[src/rtl/mem_bus_arbiter_pkg.sv]
// Shared types and constants for the two-master Avalon bus arbiter.
package mem_bus_arbiter_pkg;

  typedef enum logic [1:0] {
    IDLE     = 2'd0,
    GRANT_M0 = 2'd1,
    GRANT_M1 = 2'd2
  } arb_state_t;

  localparam logic M0 = 1'b0;
  localparam logic M1 = 1'b1;

endpackage

[src/rtl/mem_bus_arbiter.sv]
// Arbitrates an instruction-fetch master (m0) and a data master (m1) onto one Avalon slave port.
module mem_bus_arbiter
  import mem_bus_arbiter_pkg::*;
#(
  parameter int unsigned FIXED_PRIORITY = 0
) (
  input  logic        clk,
  input  logic        reset,

  input  logic [31:0] m0_address,
  input  logic [31:0] m0_writedata,
  input  logic        m0_read,
  input  logic        m0_write,
  input  logic [3:0]  m0_byteenable,
  output logic [31:0] m0_readdata,
  output logic        m0_waitrequest,

  input  logic [31:0] m1_address,
  input  logic [31:0] m1_writedata,
  input  logic        m1_read,
  input  logic        m1_write,
  input  logic [3:0]  m1_byteenable,
  output logic [31:0] m1_readdata,
  output logic        m1_waitrequest,

  output logic [31:0] address,
  output logic        read,
  output logic        write,
  output logic [3:0]  byteenable,
  output logic [31:0] writedata,
  input  logic [31:0] readdata,
  input  logic        waitrequest
);

  arb_state_t state_q, state_d;
  logic       last_grant_q, last_grant_d;
  logic       req0, req1;

  assign req0 = m0_read | m0_write;
  assign req1 = m1_read | m1_write;

  always_ff @(posedge clk or posedge reset) begin
    if (reset) begin
      state_q      <= IDLE;
      last_grant_q <= M1;
    end else begin
      state_q      <= state_d;
      last_grant_q <= last_grant_d;
    end
  end

  always_comb begin
    state_d        = state_q;
    last_grant_d   = last_grant_q;
    address        = '0;
    read           = 1'b0;
    write          = 1'b0;
    byteenable     = '0;
    writedata      = '0;
    m0_readdata    = '0;
    m1_readdata    = '0;
    m0_waitrequest = 1'b1;
    m1_waitrequest = 1'b1;

    unique case (state_q)
      IDLE: begin
        if (req0 && req1) begin
          if (FIXED_PRIORITY != 0) begin
            state_d = GRANT_M1;
          end else begin
            state_d = (last_grant_q == M1) ? GRANT_M0 : GRANT_M1;
          end
        end else if (req0) begin
          state_d = GRANT_M0;
        end else if (req1) begin
          state_d = GRANT_M1;
        end
      end

      GRANT_M0: begin
        address        = m0_address;
        write          = m0_write;
        // Write wins a simultaneous read/write so the slave never sees both.
        read           = m0_read & ~m0_write;
        byteenable     = m0_byteenable;
        writedata      = m0_writedata;
        m0_readdata    = readdata;
        m0_waitrequest = waitrequest;
        if (!req0) begin
          state_d = IDLE;
        end else if (!waitrequest) begin
          state_d      = IDLE;
          last_grant_d = M0;
        end
      end

      GRANT_M1: begin
        address        = m1_address;
        write          = m1_write;
        read           = m1_read & ~m1_write;
        byteenable     = m1_byteenable;
        writedata      = m1_writedata;
        m1_readdata    = readdata;
        m1_waitrequest = waitrequest;
        if (!req1) begin
          state_d = IDLE;
        end else if (!waitrequest) begin
          state_d      = IDLE;
          last_grant_d = M1;
        end
      end

      default: state_d = IDLE;
    endcase
  end

endmodule

[config.mk]
export PLATFORM = asap7
export DESIGN_NAME = mem_bus_arbiter
export DESIGN_NICKNAME = d
export VERILOG_FILES = /design/src/rtl/mem_bus_arbiter_pkg.sv /design/src/rtl/mem_bus_arbiter.sv
export SDC_FILE = /design/constraint.sdc
export NUM_CORES = 1
export LEC_CHECK = 0
export ABC_AREA = 1
export CAP_MARGIN = 20
export CORE_AREA = 1 1 9.7 9.9
export CORNER = BC
export CTS_BUF_LIST = BUFx4_ASAP7_75t_R
export CTS_CLUSTER_SIZE = 40
export DETAILED_ROUTE_END_ITERATION = 8
export DIE_AREA = 0 0 10.7 10.9
export DONT_BUFFER_PORTS = 1
export PLACE_DENSITY = 0.51
export RECOVER_POWER = 25
export SETUP_SLACK_MARGIN = 5.0
export SYNTH_ARGS = -nofsm -noshare
export SYNTH_HDL_FRONTEND = slang
export SYNTH_SLANG_ARGS = --single-unit
[constraint.sdc]
# times in ps, capacitances in fF
create_clock -name clk -period 150 [get_ports clk]
set_input_delay 15 -clock clk [delete_from_list [all_inputs] [get_ports clk]]
set_output_delay 15 -clock clk [all_outputs]
set_load 2 [all_outputs]
[asap7_excerpts/config.mk]
# Some lines of asap7/config.mk
# The design's config.mk overrides what is set with ?=.
export DONT_USE_CELLS          = *x1p*_ASAP7* *xp*_ASAP7*
export DONT_USE_CELLS          += SDF* ICG*
export MIN_ROUTING_LAYER       ?= M2
export MIN_CLK_ROUTING_LAYER   ?= M4
export MAX_ROUTING_LAYER       ?= M7
[asap7_excerpts/tech.lef]
# Some lines of asap7/lef/asap7_tech_1x_201209.lef
LAYER M1
  TYPE ROUTING ;
  DIRECTION VERTICAL ;
  PITCH 0.036 ;
  WIDTH 0.018 ;
END M1
LAYER M2
  TYPE ROUTING ;
  DIRECTION HORIZONTAL ;
  WIDTH 0.018 ;
  PITCH 0.045 0.036 ;
END M2
LAYER M3
  TYPE ROUTING ;
  DIRECTION VERTICAL ;
  PITCH 0.036 ;
  WIDTH 0.018 ;
END M3
LAYER M4
  TYPE ROUTING ;
  DIRECTION HORIZONTAL ;
  PITCH 0.048 ;
  WIDTH 0.024 ;
END M4
LAYER M5
  TYPE ROUTING ;
  DIRECTION VERTICAL ;
  PITCH 0.048 ;
  WIDTH 0.024 ;
END M5
LAYER M6
  TYPE ROUTING ;
  DIRECTION HORIZONTAL ;
  PITCH 0.064 ;
  WIDTH 0.032 ;
END M6
LAYER M7
  TYPE ROUTING ;
  DIRECTION VERTICAL ;
  PITCH 0.064 ;
  WIDTH 0.032 ;
  TYPE ROUTING ;
  DIRECTION VERTICAL ;
END M7
# Some lines of asap7/lef/asap7sc7p5t_28_R_1x_220121a.lef
SITE asap7sc7p5t
  CLASS CORE ;
  SIZE 0.054 BY 0.270 ;
END asap7sc7p5t
[asap7_excerpts/setRC.tcl]
# Some lines of asap7/setRC.tcl
# kohm/um and fF/um, for estimates until the routed wires are extracted.
set_layer_rc -layer M2 -resistance 4.62311E-02 -capacitance 1.84542E-01
set_layer_rc -layer M3 -resistance 3.63251E-02 -capacitance 1.53955E-01
set_layer_rc -layer M4 -resistance 2.03083E-02 -capacitance 1.89434E-01
set_layer_rc -layer M5 -resistance 1.93005E-02 -capacitance 1.71593E-01
set_layer_rc -layer M6 -resistance 1.18619E-02 -capacitance 1.76146E-01
set_layer_rc -layer M7 -resistance 1.25311E-02 -capacitance 1.47030E-01
set_wire_rc -signal -resistance 3.23151E-02 -capacitance 1.73323E-01
set_wire_rc -clock -resistance 5.13971E-02 -capacitance 1.44549E-01
[asap7_excerpts/cells.lib]
/* Parts of the Liberty data used for synthesis and timing (excerpt, values as in the source). It
   holds, for a selection of cell families, the type with the most total area after synthesis of run
   1. It also covers part of the worst setup path after synthesis of run 1. Delay tables are given
   for some arcs of that path. Of an arc's conditions, only those that set its delay on the path are
   kept. Further tables are examples, with their first few index points only. Units and nominal
   conditions, the same in each file, are given once. Other cells, attributes and tables are
   omitted. */
/* asap7/lib/NLDM/asap7sc7p5t_AO_RVT_FF_nldm_211120.lib.gz */
library (asap7sc7p5t_AO_RVT_FF_nldm_211120) {
  delay_model : table_lookup;
  capacitive_load_unit (1,ff);
  leakage_power_unit : "1pW";
  time_unit : "1ps";
  voltage_unit : "1V";
  input_threshold_pct_fall : 50;
  input_threshold_pct_rise : 50;
  nom_temperature : 0;
  nom_voltage : 0.77;
  output_threshold_pct_fall : 50;
  output_threshold_pct_rise : 50;
  slew_lower_threshold_pct_fall : 10;
  slew_lower_threshold_pct_rise : 10;
  slew_upper_threshold_pct_fall : 90;
  slew_upper_threshold_pct_rise : 90;
  operating_conditions (PVT_0P77V_0C) {
    process : 1;
    temperature : 0;
    voltage : 0.77;
  }
  lu_table_template (delay_template_7x7_x1) {
    variable_1 : input_net_transition;
    variable_2 : total_output_net_capacitance;
  }
  power_lut_template (power_template_7x7_x1) {
    variable_1 : input_transition_time;
    variable_2 : total_output_net_capacitance;
  }
  cell (AO22x2_ASAP7_75t_R) {
    area : 0.1458;
    leakage_power () {
      value : 123.291;
    }
    pin (Y) {
      direction : output;
      function : "(A1 * A2) + (B1 * B2)";
      timing () {
        related_pin : "A1";
        timing_sense : positive_unate;
        timing_type : combinational;
        when : "(A2 * !B1 * B2)";
        cell_fall (delay_template_7x7_x1) {
          index_1 ("5, 10, 20, 40, 80, 160, 320");
          index_2 ("1.44, 2.88, 5.76, 11.52, 23.04, 46.08, 92.16");
          values ( \
            "19.2443, 21.7692, 25.939, 33.2021, 46.8636, 73.7016, 127.201", \
            "20.4851, 23.0112, 27.1854, 34.4766, 48.1405, 74.9858, 128.486", \
            "22.8872, 25.4005, 29.5025, 36.7809, 50.5001, 77.3367, 130.83", \
            "26.8614, 29.446, 33.6461, 40.9912, 54.6123, 81.4828, 134.975", \
            "32.8339, 35.5281, 39.8829, 47.3259, 61.0549, 87.8821, 141.373", \
            "41.6777, 44.6014, 49.1818, 56.8116, 70.6575, 97.5913, 151.151", \
            "55.0281, 58.2588, 63.2989, 71.34, 85.4216, 112.422, 165.915" \
          );
        }
      }
      internal_power () {
        related_pin : "B2";
        when : "(!A1 * !A2 * B1)";
        rise_power (power_template_7x7_x1) {
          index_1 ("5, 10, 20");
          index_2 ("1.44, 2.88, 5.76");
          values ( \
            "0.216476, 0.225806, 0.236657", \
            "0.209628, 0.218411, 0.229479", \
            "0.204578, 0.210686, 0.220398" \
          );
        }
      }
    }
    pin (A1) {
      direction : input;
      capacitance : 0.572704;
    }
    pin (A2) {
      direction : input;
      capacitance : 0.622443;
    }
    pin (B1) {
      direction : input;
      capacitance : 0.609381;
    }
    pin (B2) {
      direction : input;
      capacitance : 0.648766;
    }
  }
}
/* asap7/lib/NLDM/asap7sc7p5t_INVBUF_RVT_FF_nldm_220122.lib.gz */
library (asap7sc7p5t_INVBUF_RVT_FF_nldm_211120) {
  lu_table_template (delay_template_7x7_x1) {
    variable_1 : input_net_transition;
    variable_2 : total_output_net_capacitance;
  }
  cell (BUFx12f_ASAP7_75t_R) {
    area : 0.26244;
    pin (Y) {
      direction : output;
      function : "A";
      timing () {
        related_pin : "A";
        timing_sense : positive_unate;
        timing_type : combinational;
        cell_fall (delay_template_7x7_x1) {
          index_1 ("5, 10, 20, 40, 80, 160, 320");
          index_2 ("5.76, 11.52, 23.04, 46.08, 92.16, 184.32, 368.64");
          values ( \
            "12.252, 13.9989, 16.9135, 22.1278, 31.9075, 51.2091, 89.6831", \
            "13.8548, 15.603, 18.5397, 23.7199, 33.5404, 52.8436, 91.3182", \
            "16.8647, 18.6264, 21.5805, 26.7748, 36.5894, 55.8234, 94.3049", \
            "21.2243, 23.0763, 26.1282, 31.413, 41.3017, 60.529, 99.0054", \
            "27.3667, 29.3252, 32.5475, 37.9913, 47.9343, 67.343, 105.668", \
            "35.987, 38.1467, 41.6004, 47.2449, 57.2506, 76.5994, 115.15", \
            "48.4865, 50.9096, 54.6943, 60.816, 71.0482, 90.4158, 128.824" \
          );
        }
      }
    }
    pin (A) {
      direction : input;
      capacitance : 2.60175;
    }
  }
  cell (BUFx2_ASAP7_75t_R) {
    area : 0.0729;
    leakage_power () {
      value : 86.9786;
    }
    pin (Y) {
      direction : output;
      function : "A";
    }
    pin (A) {
      direction : input;
      capacitance : 0.577042;
    }
  }
}
/* asap7/lib/NLDM/asap7sc7p5t_SIMPLE_RVT_FF_nldm_211120.lib.gz */
library (asap7sc7p5t_SIMPLE_RVT_FF_nldm_250407) {
  lu_table_template (delay_template_7x7) {
    variable_1 : input_net_transition;
    variable_2 : total_output_net_capacitance;
  }
  power_lut_template (power_template_7x7) {
    variable_1 : input_transition_time;
    variable_2 : total_output_net_capacitance;
  }
  cell (AND3x1_ASAP7_75t_R) {
    area : 0.08748;
    cell_leakage_power : 64.4823;
    leakage_power () {
      value : 64.4823;
    }
    pin (Y) {
      direction : output;
      function : "(A * B * C)";
      internal_power () {
        related_pin : "C";
        rise_power (power_template_7x7) {
          index_1 ("5, 10, 20");
          index_2 ("0.72, 1.44");
          values ( \
            "0.362125, 0.371959", \
            "0.351447, 0.361175", \
            "0.34154, 0.347904" \
          );
        }
      }
    }
    pin (A) {
      direction : input;
      capacitance : 0.653322;
    }
    pin (B) {
      direction : input;
      capacitance : 0.612447;
    }
    pin (C) {
      direction : input;
      capacitance : 0.645417;
    }
  }
  cell (NOR2x2_ASAP7_75t_R) {
    area : 0.1458;
    pin (Y) {
      direction : output;
      function : "(!A * !B)";
      timing () {
        related_pin : "B";
        timing_sense : negative_unate;
        timing_type : combinational;
        cell_fall (delay_template_7x7) {
          index_1 ("5, 10, 20, 40, 80, 160, 320");
          index_2 ("1.44, 2.88, 5.76, 11.52, 23.04, 46.08, 92.16");
          values ( \
            "5.86813, 7.70801, 11.1926, 17.9782, 31.4243, 58.2218, 111.784", \
            "7.20706, 9.18673, 12.7118, 19.545, 33.0224, 59.8424, 113.377", \
            "8.93499, 11.553, 15.7468, 22.679, 36.2024, 63.0602, 116.682", \
            "11.2469, 14.6501, 20.1329, 28.7236, 42.6161, 69.531, 123.135", \
            "14.3224, 18.793, 26.023, 37.358, 54.6758, 82.4575, 136.105", \
            "18.4472, 24.3319, 33.7411, 48.7668, 71.5415, 106.529, 162.142", \
            "23.7494, 31.6237, 44.0818, 63.6772, 93.9787, 140.067, 210.148" \
          );
        }
      }
    }
    pin (A) {
      direction : input;
      capacitance : 2.10831;
    }
    pin (B) {
      direction : input;
      capacitance : 2.22658;
    }
  }
}
/* asap7/lib/NLDM/asap7sc7p5t_SEQ_RVT_FF_nldm_220123.lib */
library (asap7sc7p5t_SEQ_RVT_FF_nldm_220123) {
  cell (DFFASRHQNx1_ASAP7_75t_R) {
    area : 0.37908;
    leakage_power () {
      value : 190.671;
    }
    pin (QN) {
      direction : output;
      function : "IQN";
    }
    pin (CLK) {
      direction : input;
      capacitance : 0.503152;
    }
    pin (D) {
      direction : input;
      capacitance : 0.623429;
    }
    pin (RESETN) {
      direction : input;
      capacitance : 0.802909;
    }
    pin (SETN) {
      direction : input;
      capacitance : 1.16446;
    }
    ff (IQN,IQNN) {
      clear : "!SETN";
      clocked_on : "CLK";
      next_state : "!D";
      preset : "!RESETN";
    }
  }
}
# Word-level counts from Yosys, hierarchy flattened
# Cells that the tools add are included.
dict set report word_totals {
  register_bits 3
  latch_bits 0
  mem_bits_rw 0
  mem_bits_ro 0
  inputBits 175
  out_inout_bits 136
  wordCells 41
  memories 0
}
dict set report classes {
  addsub 0
  mul 0
  div 0
  n_lt_le_gt_ge 0
  eq_ne 7
  shift 0
  mux 22
  bitwise_logic 6
  reduce_logical 4
}
# operator count
set ops {}
lappend ops {{$pmux 32 s2} 2}
lappend ops {{$mux 32} 2}
lappend ops {{$mux 2} 7}
lappend ops {{$ne 2x2->1 const B} 4}
lappend ops {{$pmux 4 s2} 1}
lappend ops {{$mux 1} 6}
lappend ops {{$pmux 1 s2} 3}
lappend ops {{$pmux 2 s3} 1}
lappend ops {{$reduce_and 5->1} 1}
lappend ops {{$ne 4x4->1 const B} 1}
lappend ops {{$and 1x1->1} 2}
lappend ops {{$eq 2x1->1 const B} 1}
lappend ops {{$eq 2x2->1 const B} 1}
lappend ops {{$logic_not 2->1} 1}
lappend ops {{$not 1->1} 2}
lappend ops {{$or 1x1->1} 2}
lappend ops {{$reduce_bool 2->1} 1}
lappend ops {{$logic_and 1x1->1} 1}

# Logic depth before layout (Yosys ltp)
# Gate-level depths: netlist of run 1.
dict set report logic_depth {
  word_depth 5
  mapped_depth 7
  depth_no_buf 6
}

# Worst setup path after synthesis of run 1
# OpenSTA, ideal clock, no wires.
dict set report synth_path {
  path_type {register to output}
  from {register state_q[1]}
  to {output address[17]}
  arrival_time_ps 129.7
  required_time_ps 135.0
  path_slack_ps 5.3
  stages_incl_launch_ff 7
  path_buffers 3
  path_cell_list {DFFASRHQNx1 -> BUFx6f -> INVx5 -> NOR2x2 -> BUFx12f -> BUFx6f -> AO22x2}
}
dict set report synth_via {
  elab_chain_cells 2
  word_cells_on_any_way 3
  cone_classes {eq/ne: 2; mux: 1}
}
# item line_no
set synth_rtl {}
lappend synth_rtl {{from (decl)} mem_bus_arbiter.sv:35} ;# arb_state_t state_q, state_d;
lappend synth_rtl {{from (signal assigned)} mem_bus_arbiter.sv:47} ;# state_q <= state_d;
lappend synth_rtl {{$eq 2x2->1 or $eq 2x1->1 (tied branches)} mem_bus_arbiter.sv:65} ;# unique case (state_q)
lappend synth_rtl {{$pmux 32 s2 *} mem_bus_arbiter.sv:65}
lappend synth_rtl {{to (decl)} mem_bus_arbiter.sv:26} ;# output logic [31:0] address,
# Every way passes the cells marked *; elsewhere a longest branch is shown, timed or not.

# Worst setup path after layout of run 1
dict set report layout_path {
  from {register state_q[0]}
  to {output address[4]}
}
# The elaborated chain is that of the path after synthesis.

# Use of the excerpt's cells after synthesis of run 1
# lib_cell count area_um2
set synth_cell_usage {}
lappend synth_cell_usage {AO22x2 69 10.060}
lappend synth_cell_usage {AND3x1 65 5.686}
lappend synth_cell_usage {BUFx2 19 1.385}
lappend synth_cell_usage {DFFASRHQNx1 3 1.137}
lappend synth_cell_usage {NOR2x2 2 0.292}
lappend synth_cell_usage {BUFx12f 1 0.262}
lappend synth_cell_usage {{types not in the excerpt (12)} 38 3.805}
lappend synth_cell_usage {total 197 22.628}

# Worst setup path after synthesis of run 1, arc by arc
# OpenSTA, ideal clock, no wires.
dict set report synth_launch {
  path_type {register to output}
  launch_clk_at_ps 0.0
}
# lib_cell arc edges input_transition_ps output_load_fF arc_delay_ps
set synth_path_arcs {}
lappend synth_path_arcs {DFFASRHQNx1 {CLK to QN} {rise to fall} 0.0 1.33 38.3}
lappend synth_path_arcs {BUFx6f {A to Y} {fall to fall} 18.3 9.41 19.3}
lappend synth_path_arcs {INVx5 {A to Y} {fall to rise} 11.6 5.88 8.4}
lappend synth_path_arcs {NOR2x2 {B to Y} {rise to fall} 10.3 3.68 10.2}
lappend synth_path_arcs {BUFx12f {A to Y} {fall to fall} 14.7 12.09 17.2}
lappend synth_path_arcs {BUFx6f {A to Y} {fall to fall} 9.8 6.23 15.1}
lappend synth_path_arcs {AO22x2 {A1 to Y} {fall to fall} 8.7 2.00 21.1}
dict set report synth_capture {
  arrival_time_ps 129.7
  required_time_ps 135.0
  path_slack_ps 5.3
}

==> results.toml, run 1 <==
[run_status]
status = "finished with violations"
violations = "negative setup slack"

[logic_synthesis]
ys_ff_latch = 3
syn_area_um2 = 22.6
synth_flop_cell = "DFFASRHQNx1"
syn-instance-count = 197
yosysWarningCount = 1
seq_area_frac_synth = 0.0503
postSynthAreaPerCell_um2 = 0.115
synth.distinct_cells = 18
async_flop_share = 1.00

[worst_hold_path]
worstHoldPathType = "input pin to flip-flop"

[finish]
final_common_cell = "AO22x2"
num-fill-cells = 308
n_antenna_cell = 0
final_cell_mix = "69 x AO22x2, 61 x AND3x4, 22 x BUFx6f, 8 x NAND2x1, 8 x BUFx3"
area_delta_synth_final_pct = 56.3
drive_above_1_share = 0.832
layout.nets = 396
final_cells = 284

[power_and_ir_drop]
power_per_cell_area_mw_per_mm2 = 58900
p_total_mw = 2.08
leakage_nw = 24.5
irDropWorstVdd_v = 0.0114

[clock_network]
clockBufferDepth = 2
cts_tree = "done"
cts_buffers = 3
cts-root-buf = "BUFx4"
clock_latency_ps = 33
cts.sinks = 3
cts-htree-levels = 1
clkTransAtPathRegs_ps = 7

[timing]
drv_slew = 0
skew_ps = 0.600
rsz0062_at_grt = "true"
tightest_slew_ps = 61.9
finalHoldViolCount = 0
clock.fmax_mhz = 5490
fin_crit_ps = 182
finalSetupViolations = 138
finalCritPeriodShare = 1.21
max-slew-margin-rel = 0.807
worst_slack_ps = -32.1

[placed_design]
place.gp.congestion = 0.567
dp_hpwl_um = 823
dpl.cell_count = 251
io_buffers = 0

[floorplan]
die_h_um = 10.9
io_pins = 311
fp.dieW_um = 10.7
core_area_um2 = 74.6
initial_core_util = 0.303
rows = 32
die-area_um2 = 117

[global_route]
grt_pass1_wl_um = 1480
grt_pass1_vias = 2500
grt_usage = 0.101
grt_overflow = 0
grt_max_degree = 24

[route]
drc_errors = 0
drt-vias-per-instance = 8.79
drtIter0Drc = 36
wire_per_inst_um = 3.84
ant_nets = 0
dr.pass1.iters = 3
wirelength_um = 1090
via_count = 2495

[run]
cap_violations = 0

[setup_path]
max_stage_delay_ps = 41
path_common_cell = "BUFx6f"
path_max_fanout = 7
start_kind = "flip-flop"
crit_chain = "BUFx6f, INVx6, NOR2x2, BUFx6f, AO22x2"
worstSetupPathType = "flip-flop to primary output"
worst_path_max_delay_cell = "DFFASRHQNx1"
cp.required_ps = 135
cp-end-kind = "primary output"
r2r_slack_ps = -12
worstPathArrival_ps = 167
[registers in the layout, summed over array words and instances (netlist names)]
register,cells
state_q,2
last_grant_q,1
[repair_timing]
action | in CTS | in global routing
gates cloned | 12 | 2
gates resized for setup | 104 | 19
pin swaps | 3 | 8
hold buffers | 6 | 0
setup endpoints to repair | 139 | 139
setup buffers | 6 | 4
endpoints found under the hold margin | 5 | 0
[worst max-delay path, delay by kind of cell (launching register included)]
kind | cells | cell delay, ps
AND/OR/NAND/NOR | 1 | 19
flip-flops | 1 | 41
buffers and inverters | 3 | 46
AO/OA/AOI/OAI | 1 | 22
[cells in the mapped netlist (2+ instances only)]
cell type / number / area share
DFFASRHQNx1: 3 / 0.050
BUFx2: 19 / 0.061
BUFx6f: 9 / 0.058
NOR2x1: 3 / 0.012
INVx5: 2 / 0.0090
NAND2x1: 8 / 0.031
OAI21x1: 3 / 0.015
INVx1: 7 / 0.014
AO22x2: 69 / 0.44
AND3x1: 65 / 0.25
NOR2x2: 2 / 0.013
[area by class of cell]
cell class	instances	area [um2]	share of cell area
Clock buffer	4	0.408	0.0115
Inverter	9	0.539	0.0153
Multi-Input combinational cell	157	25.3	0.715
Sequential cell	3	1.14	0.0322
Tap cell	64	1.87	0.0528
Tie cell	3	0.131	0.00371
Timing Repair Buffer	44	6.01	0.170
[final timing paths]
kind / cells past startpoint / startpoint / end
min reg2reg: 3 / last_grant_q$_DFFE_PP1P_ / last_grant_q$_DFFE_PP1P_
max reg2reg: 8 / state_q[0]$_DFFE_PP0P_ / last_grant_q$_DFFE_PP1P_
max in group asynchronous: 4 / reset / last_grant_q$_DFFE_PP1P_
min in group asynchronous: 4 / reset / state_q[0]$_DFFE_PP0P_
max: 5 / state_q[0]$_DFFE_PP0P_ / address[4]
min: 3 / waitrequest / state_q[1]$_DFFE_PP0P_
[kinds of logic (layout without fill, tap and decap cells)]
logic type	after synthesis	after routing	share of synthesized area
flip-flops	3	3	0.0503
AND/OR/NAND/NOR	79	81	0.314
AO/OA/AOI/OAI	76	76	0.481
other	1	3	0.00193
buffers and inverters	38	57	0.153
[layer usage]
layer | up-vias | GRT usage | wire length (um) | share of wire
M3 | 373 | 0.165 | 401 | 0.37
M2 | 1160 | 0.169 | 298 | 0.27
M5 | 2 | 0.0701 | 125 | 0.11
M1 | 810 | - | - | -
M7 | - | 0 | 0 | 0
M4 | 146 | 0.0999 | 261 | 0.24
M6 | 4 | 0.00398 | 4 | 0.0037
[where the power goes]
group	internal, mW	leakage (nW)	switching (mW)
Combinational	0.959	23.8	0.989
Sequential	0.0496	0.340	0.00702
Clock	0.0628	0.304	0.0155
Total	1.07	24.5	1.01
[per-stage QoR]
step,hold WS (ps),setup slack (ps),TNS (ps),cell area [um2],utilization
2_1_floorplan,6.99,5.32,0,22.7,-
3_3_place_gp,8.43,-5.80,-264,23.5,0.314
3_5_place_dp,8.72,-7.43,-374,23.5,0.314
4_1_cts,0.302,-30.4,-3260,33.9,0.454
5_1_grt,1.10,-35.4,-4203,35.4,0.474
6_report,0.197,-32.1,-3703,35.4,0.474
Power figures use the tool's default switching activity.
==> inputs of run 2 (changes only) <==
--- a/config.mk
+++ b/config.mk
@@ -14,7 +14,6 @@
 export DETAILED_ROUTE_END_ITERATION = 8
 export DIE_AREA = 0 0 10.7 10.9
 export DONT_BUFFER_PORTS = 1
-export PLACE_DENSITY = 0.51
 export RECOVER_POWER = 25
 export SETUP_SLACK_MARGIN = 5.0
 export SYNTH_ARGS = -nofsm -noshare
==> run 2 against run 1 <==
Combinational power fell by 13%. Non-clock buffer count fell by 8. Clock skew fell by 0.055 ps. First-iteration DRC count fell by 58%. Setup slack got worse by 1.3 ps. Via count fell by 3.9%. Final area fell by 13%. Total power fell by 13%. The flow still finishes with violations (negative setup slack). Largest cell class unchanged. Largest power group unchanged. Clock-buffer cell count did not move.
==> results.toml, run 2 (same netlist as run 1, synthesis figures left out) <==
[run_status]
status = "finished with violations"
violations = "negative setup slack"

[finish]
final_common_cell = "AO22x2"
area_delta_synth_final_pct = 36.5
drive_above_1_share = 0.714
n_antenna_cell = 0
num-fill-cells = 316
largest_reg_flops = 2
top_register = "state_q"
final_core_util = 0.414
reg.largest.list = "state_q (2), last_grant_q (1)"
layout.nets = 386
final_cell_mix = "69 x AO22x2, 36 x AND3x4, 29 x AND3x1, 12 x BUFx3, 9 x BUFx6f"

[placed_design]
place.gp.congestion = 0.569
dp_hpwl_um = 824
io_buffers = 0
place_ws_ps = -10.4

[timing]
max-slew-margin-rel = 0.824
tightest_slew_ps = 56.5
finalHoldViolCount = 0
finalSetupTns_ps = -3567
drv_slew = 0
rsz0062_at_grt = "true"
clock.fmax_mhz = 5450
skew_ps = 0.545
finalCritPeriodShare = 1.22
worst_slack_ps = -33.4
holdWs_ps = 3.23
fin_crit_ps = 183
finalSetupViolations = 138

[setup_path]
r2r-end = "last_grant_q$_DFFE_PP1P_"
cp-end-kind = "primary output"
worstPathArrival_ps = 168
start_kind = "flip-flop"
rr_startpoint = "state_q[1]$_DFFE_PP0P_"
worstSetupPathType = "flip-flop to primary output"
path_max_fanout = 36
reg2regPathDepth = 7
crit_chain = "BUFx6f, INVx6, NOR2x2, BUFx12f, AO22x2"
worst_path_max_delay_cell = "DFFASRHQNx1"
cp.required_ps = 135
r2r_slack_ps = -8
max_stage_delay_ps = 41

[clock_network]
cts_buffers = 3
cts-htree-levels = 1
clkTransAtPathRegs_ps = 8
clock_latency_ps = 33
cts-root-buf = "BUFx4"
clockBufferDepth = 2
cts.sinks = 3
cts_tree = "done"

[global_route]
top_usage_layer = "M2"
use_m3 = 0.145
grt_max_degree = 37
grtUsagem4 = 0.0957
grt_pass1_wl_um = 1350
grt_usage = 0.0907
grt_pass1_vias = 2483
grt_overflow = 0
grt_util_m2 = 0.147

[route]
ant_nets = 0
via_count = 2398
drtIter0Drc = 15
dr.pass1.iters = 3
drt-vias-per-instance = 8.75
wirelength_um = 988
drc_errors = 0
wire_per_inst_um = 3.61

[power_and_ir_drop]
p_total_mw = 1.82
irDropWorstVdd_v = 0.0121
leakage_nw = 20.3
power_per_cell_area_mw_per_mm2 = 58900

[floorplan]
fp.dieW_um = 10.7
io_pins = 311
core_area_um2 = 74.6
initial_core_util = 0.303
die-area_um2 = 117
die_h_um = 10.9
rows = 32

[worst_hold_path]
whs_endpoint = "state_q[1]$_DFFE_PP0P_"
hold_start = "m1_write"
worstHoldPathType = "input pin to flip-flop"
holdPathStages = 3

[run]
cap_violations = 0
-- run 2: cell count changes in the layout (fill, tap and decap cells not counted) --
cell,delta
AND3x1,+25
NOR2x1,-2
BUFx6f,-13
AND3x4,-25
BUFx4f,-2
BUFx2,+2
BUFx12f,+1
BUFx3,+4
-- run 2: where the power goes --
| part | leakage, nW | total, mW | switching [mW] | internal [mW] |
|---|---|---|---|---|
| sequential | 0.340 | 0.0558 | 0.00623 | 0.0496 |
| combinational | 19.7 | 1.69 | 0.903 | 0.783 |
| clock | 0.304 | 0.0792 | 0.0164 | 0.0628 |
-- run 2: layer usage --
layer | wire, um | share of wire
M6 | 3 | 0.0030
M2 | 246 | 0.25
M5 | 119 | 0.12
M3 | 366 | 0.37
M7 | 0 | 0
M4 | 251 | 0.25
-- run 2: final cells by class --
| type | count | area (um2) | share of cell area |
|---|---|---|---|
| Multi-Input combinational cell | 155 | 22.2 | 0.718 |
| Timing Repair Buffer | 36 | 4.64 | 0.150 |
| Tap cell | 64 | 1.87 | 0.0604 |
| Sequential cell | 3 | 1.14 | 0.0368 |
| Inverter | 9 | 0.539 | 0.0175 |
| Clock buffer | 4 | 0.408 | 0.0132 |
| Tie cell | 3 | 0.131 | 0.00425 |
-- run 2: metrics by stage --
step	std cells	area (um2)
after floorplan	199	22.7
after global placement	250	23.4
after detailed placement	250	23.4
after CTS	274	28.9
after global routing	274	30.9
final	274	30.9
-- run 2: timing repair --
action                                 4_1_cts  5_1_grt
gates cloned                                 4        0
setup buffers                                8        0
pin swaps                                   22        5
gates resized for setup                     42       18
setup endpoints to repair                  138      138
endpoints found under the hold margin        5        0
hold buffers                                 8        0
-- run 2: critical path, delay by kind of cell (launching register included) --
family	cells	cell delay, ps
AOI/OAI and AO/OA	1	28
buffers and inverters	3	44
DFF	1	41
and+or+nand+nor	1	13
-- run 2: how the worst max path moves through the flow --
stage / startpoint / to / slack (ps) / depth (start not counted)
4_1_cts: state_q[0]$_DFFE_PP0P_ / address[14] / -31 / 6
3_5_place_dp: state_q[0]$_DFFE_PP0P_ / address[14] / -10 / 5
6_report: state_q[0]$_DFFE_PP0P_ / address[6] / -33 / 5
5_1_grt: state_q[1]$_DFFE_PP0P_ / writedata[9] / -37 / 5
3_3_place_gp: state_q[0]$_DFFE_PP0P_ / address[20] / -9 / 5
2_1_floorplan: state_q[1]$_DFFE_PP0P_ / address[17] / 5 / 6
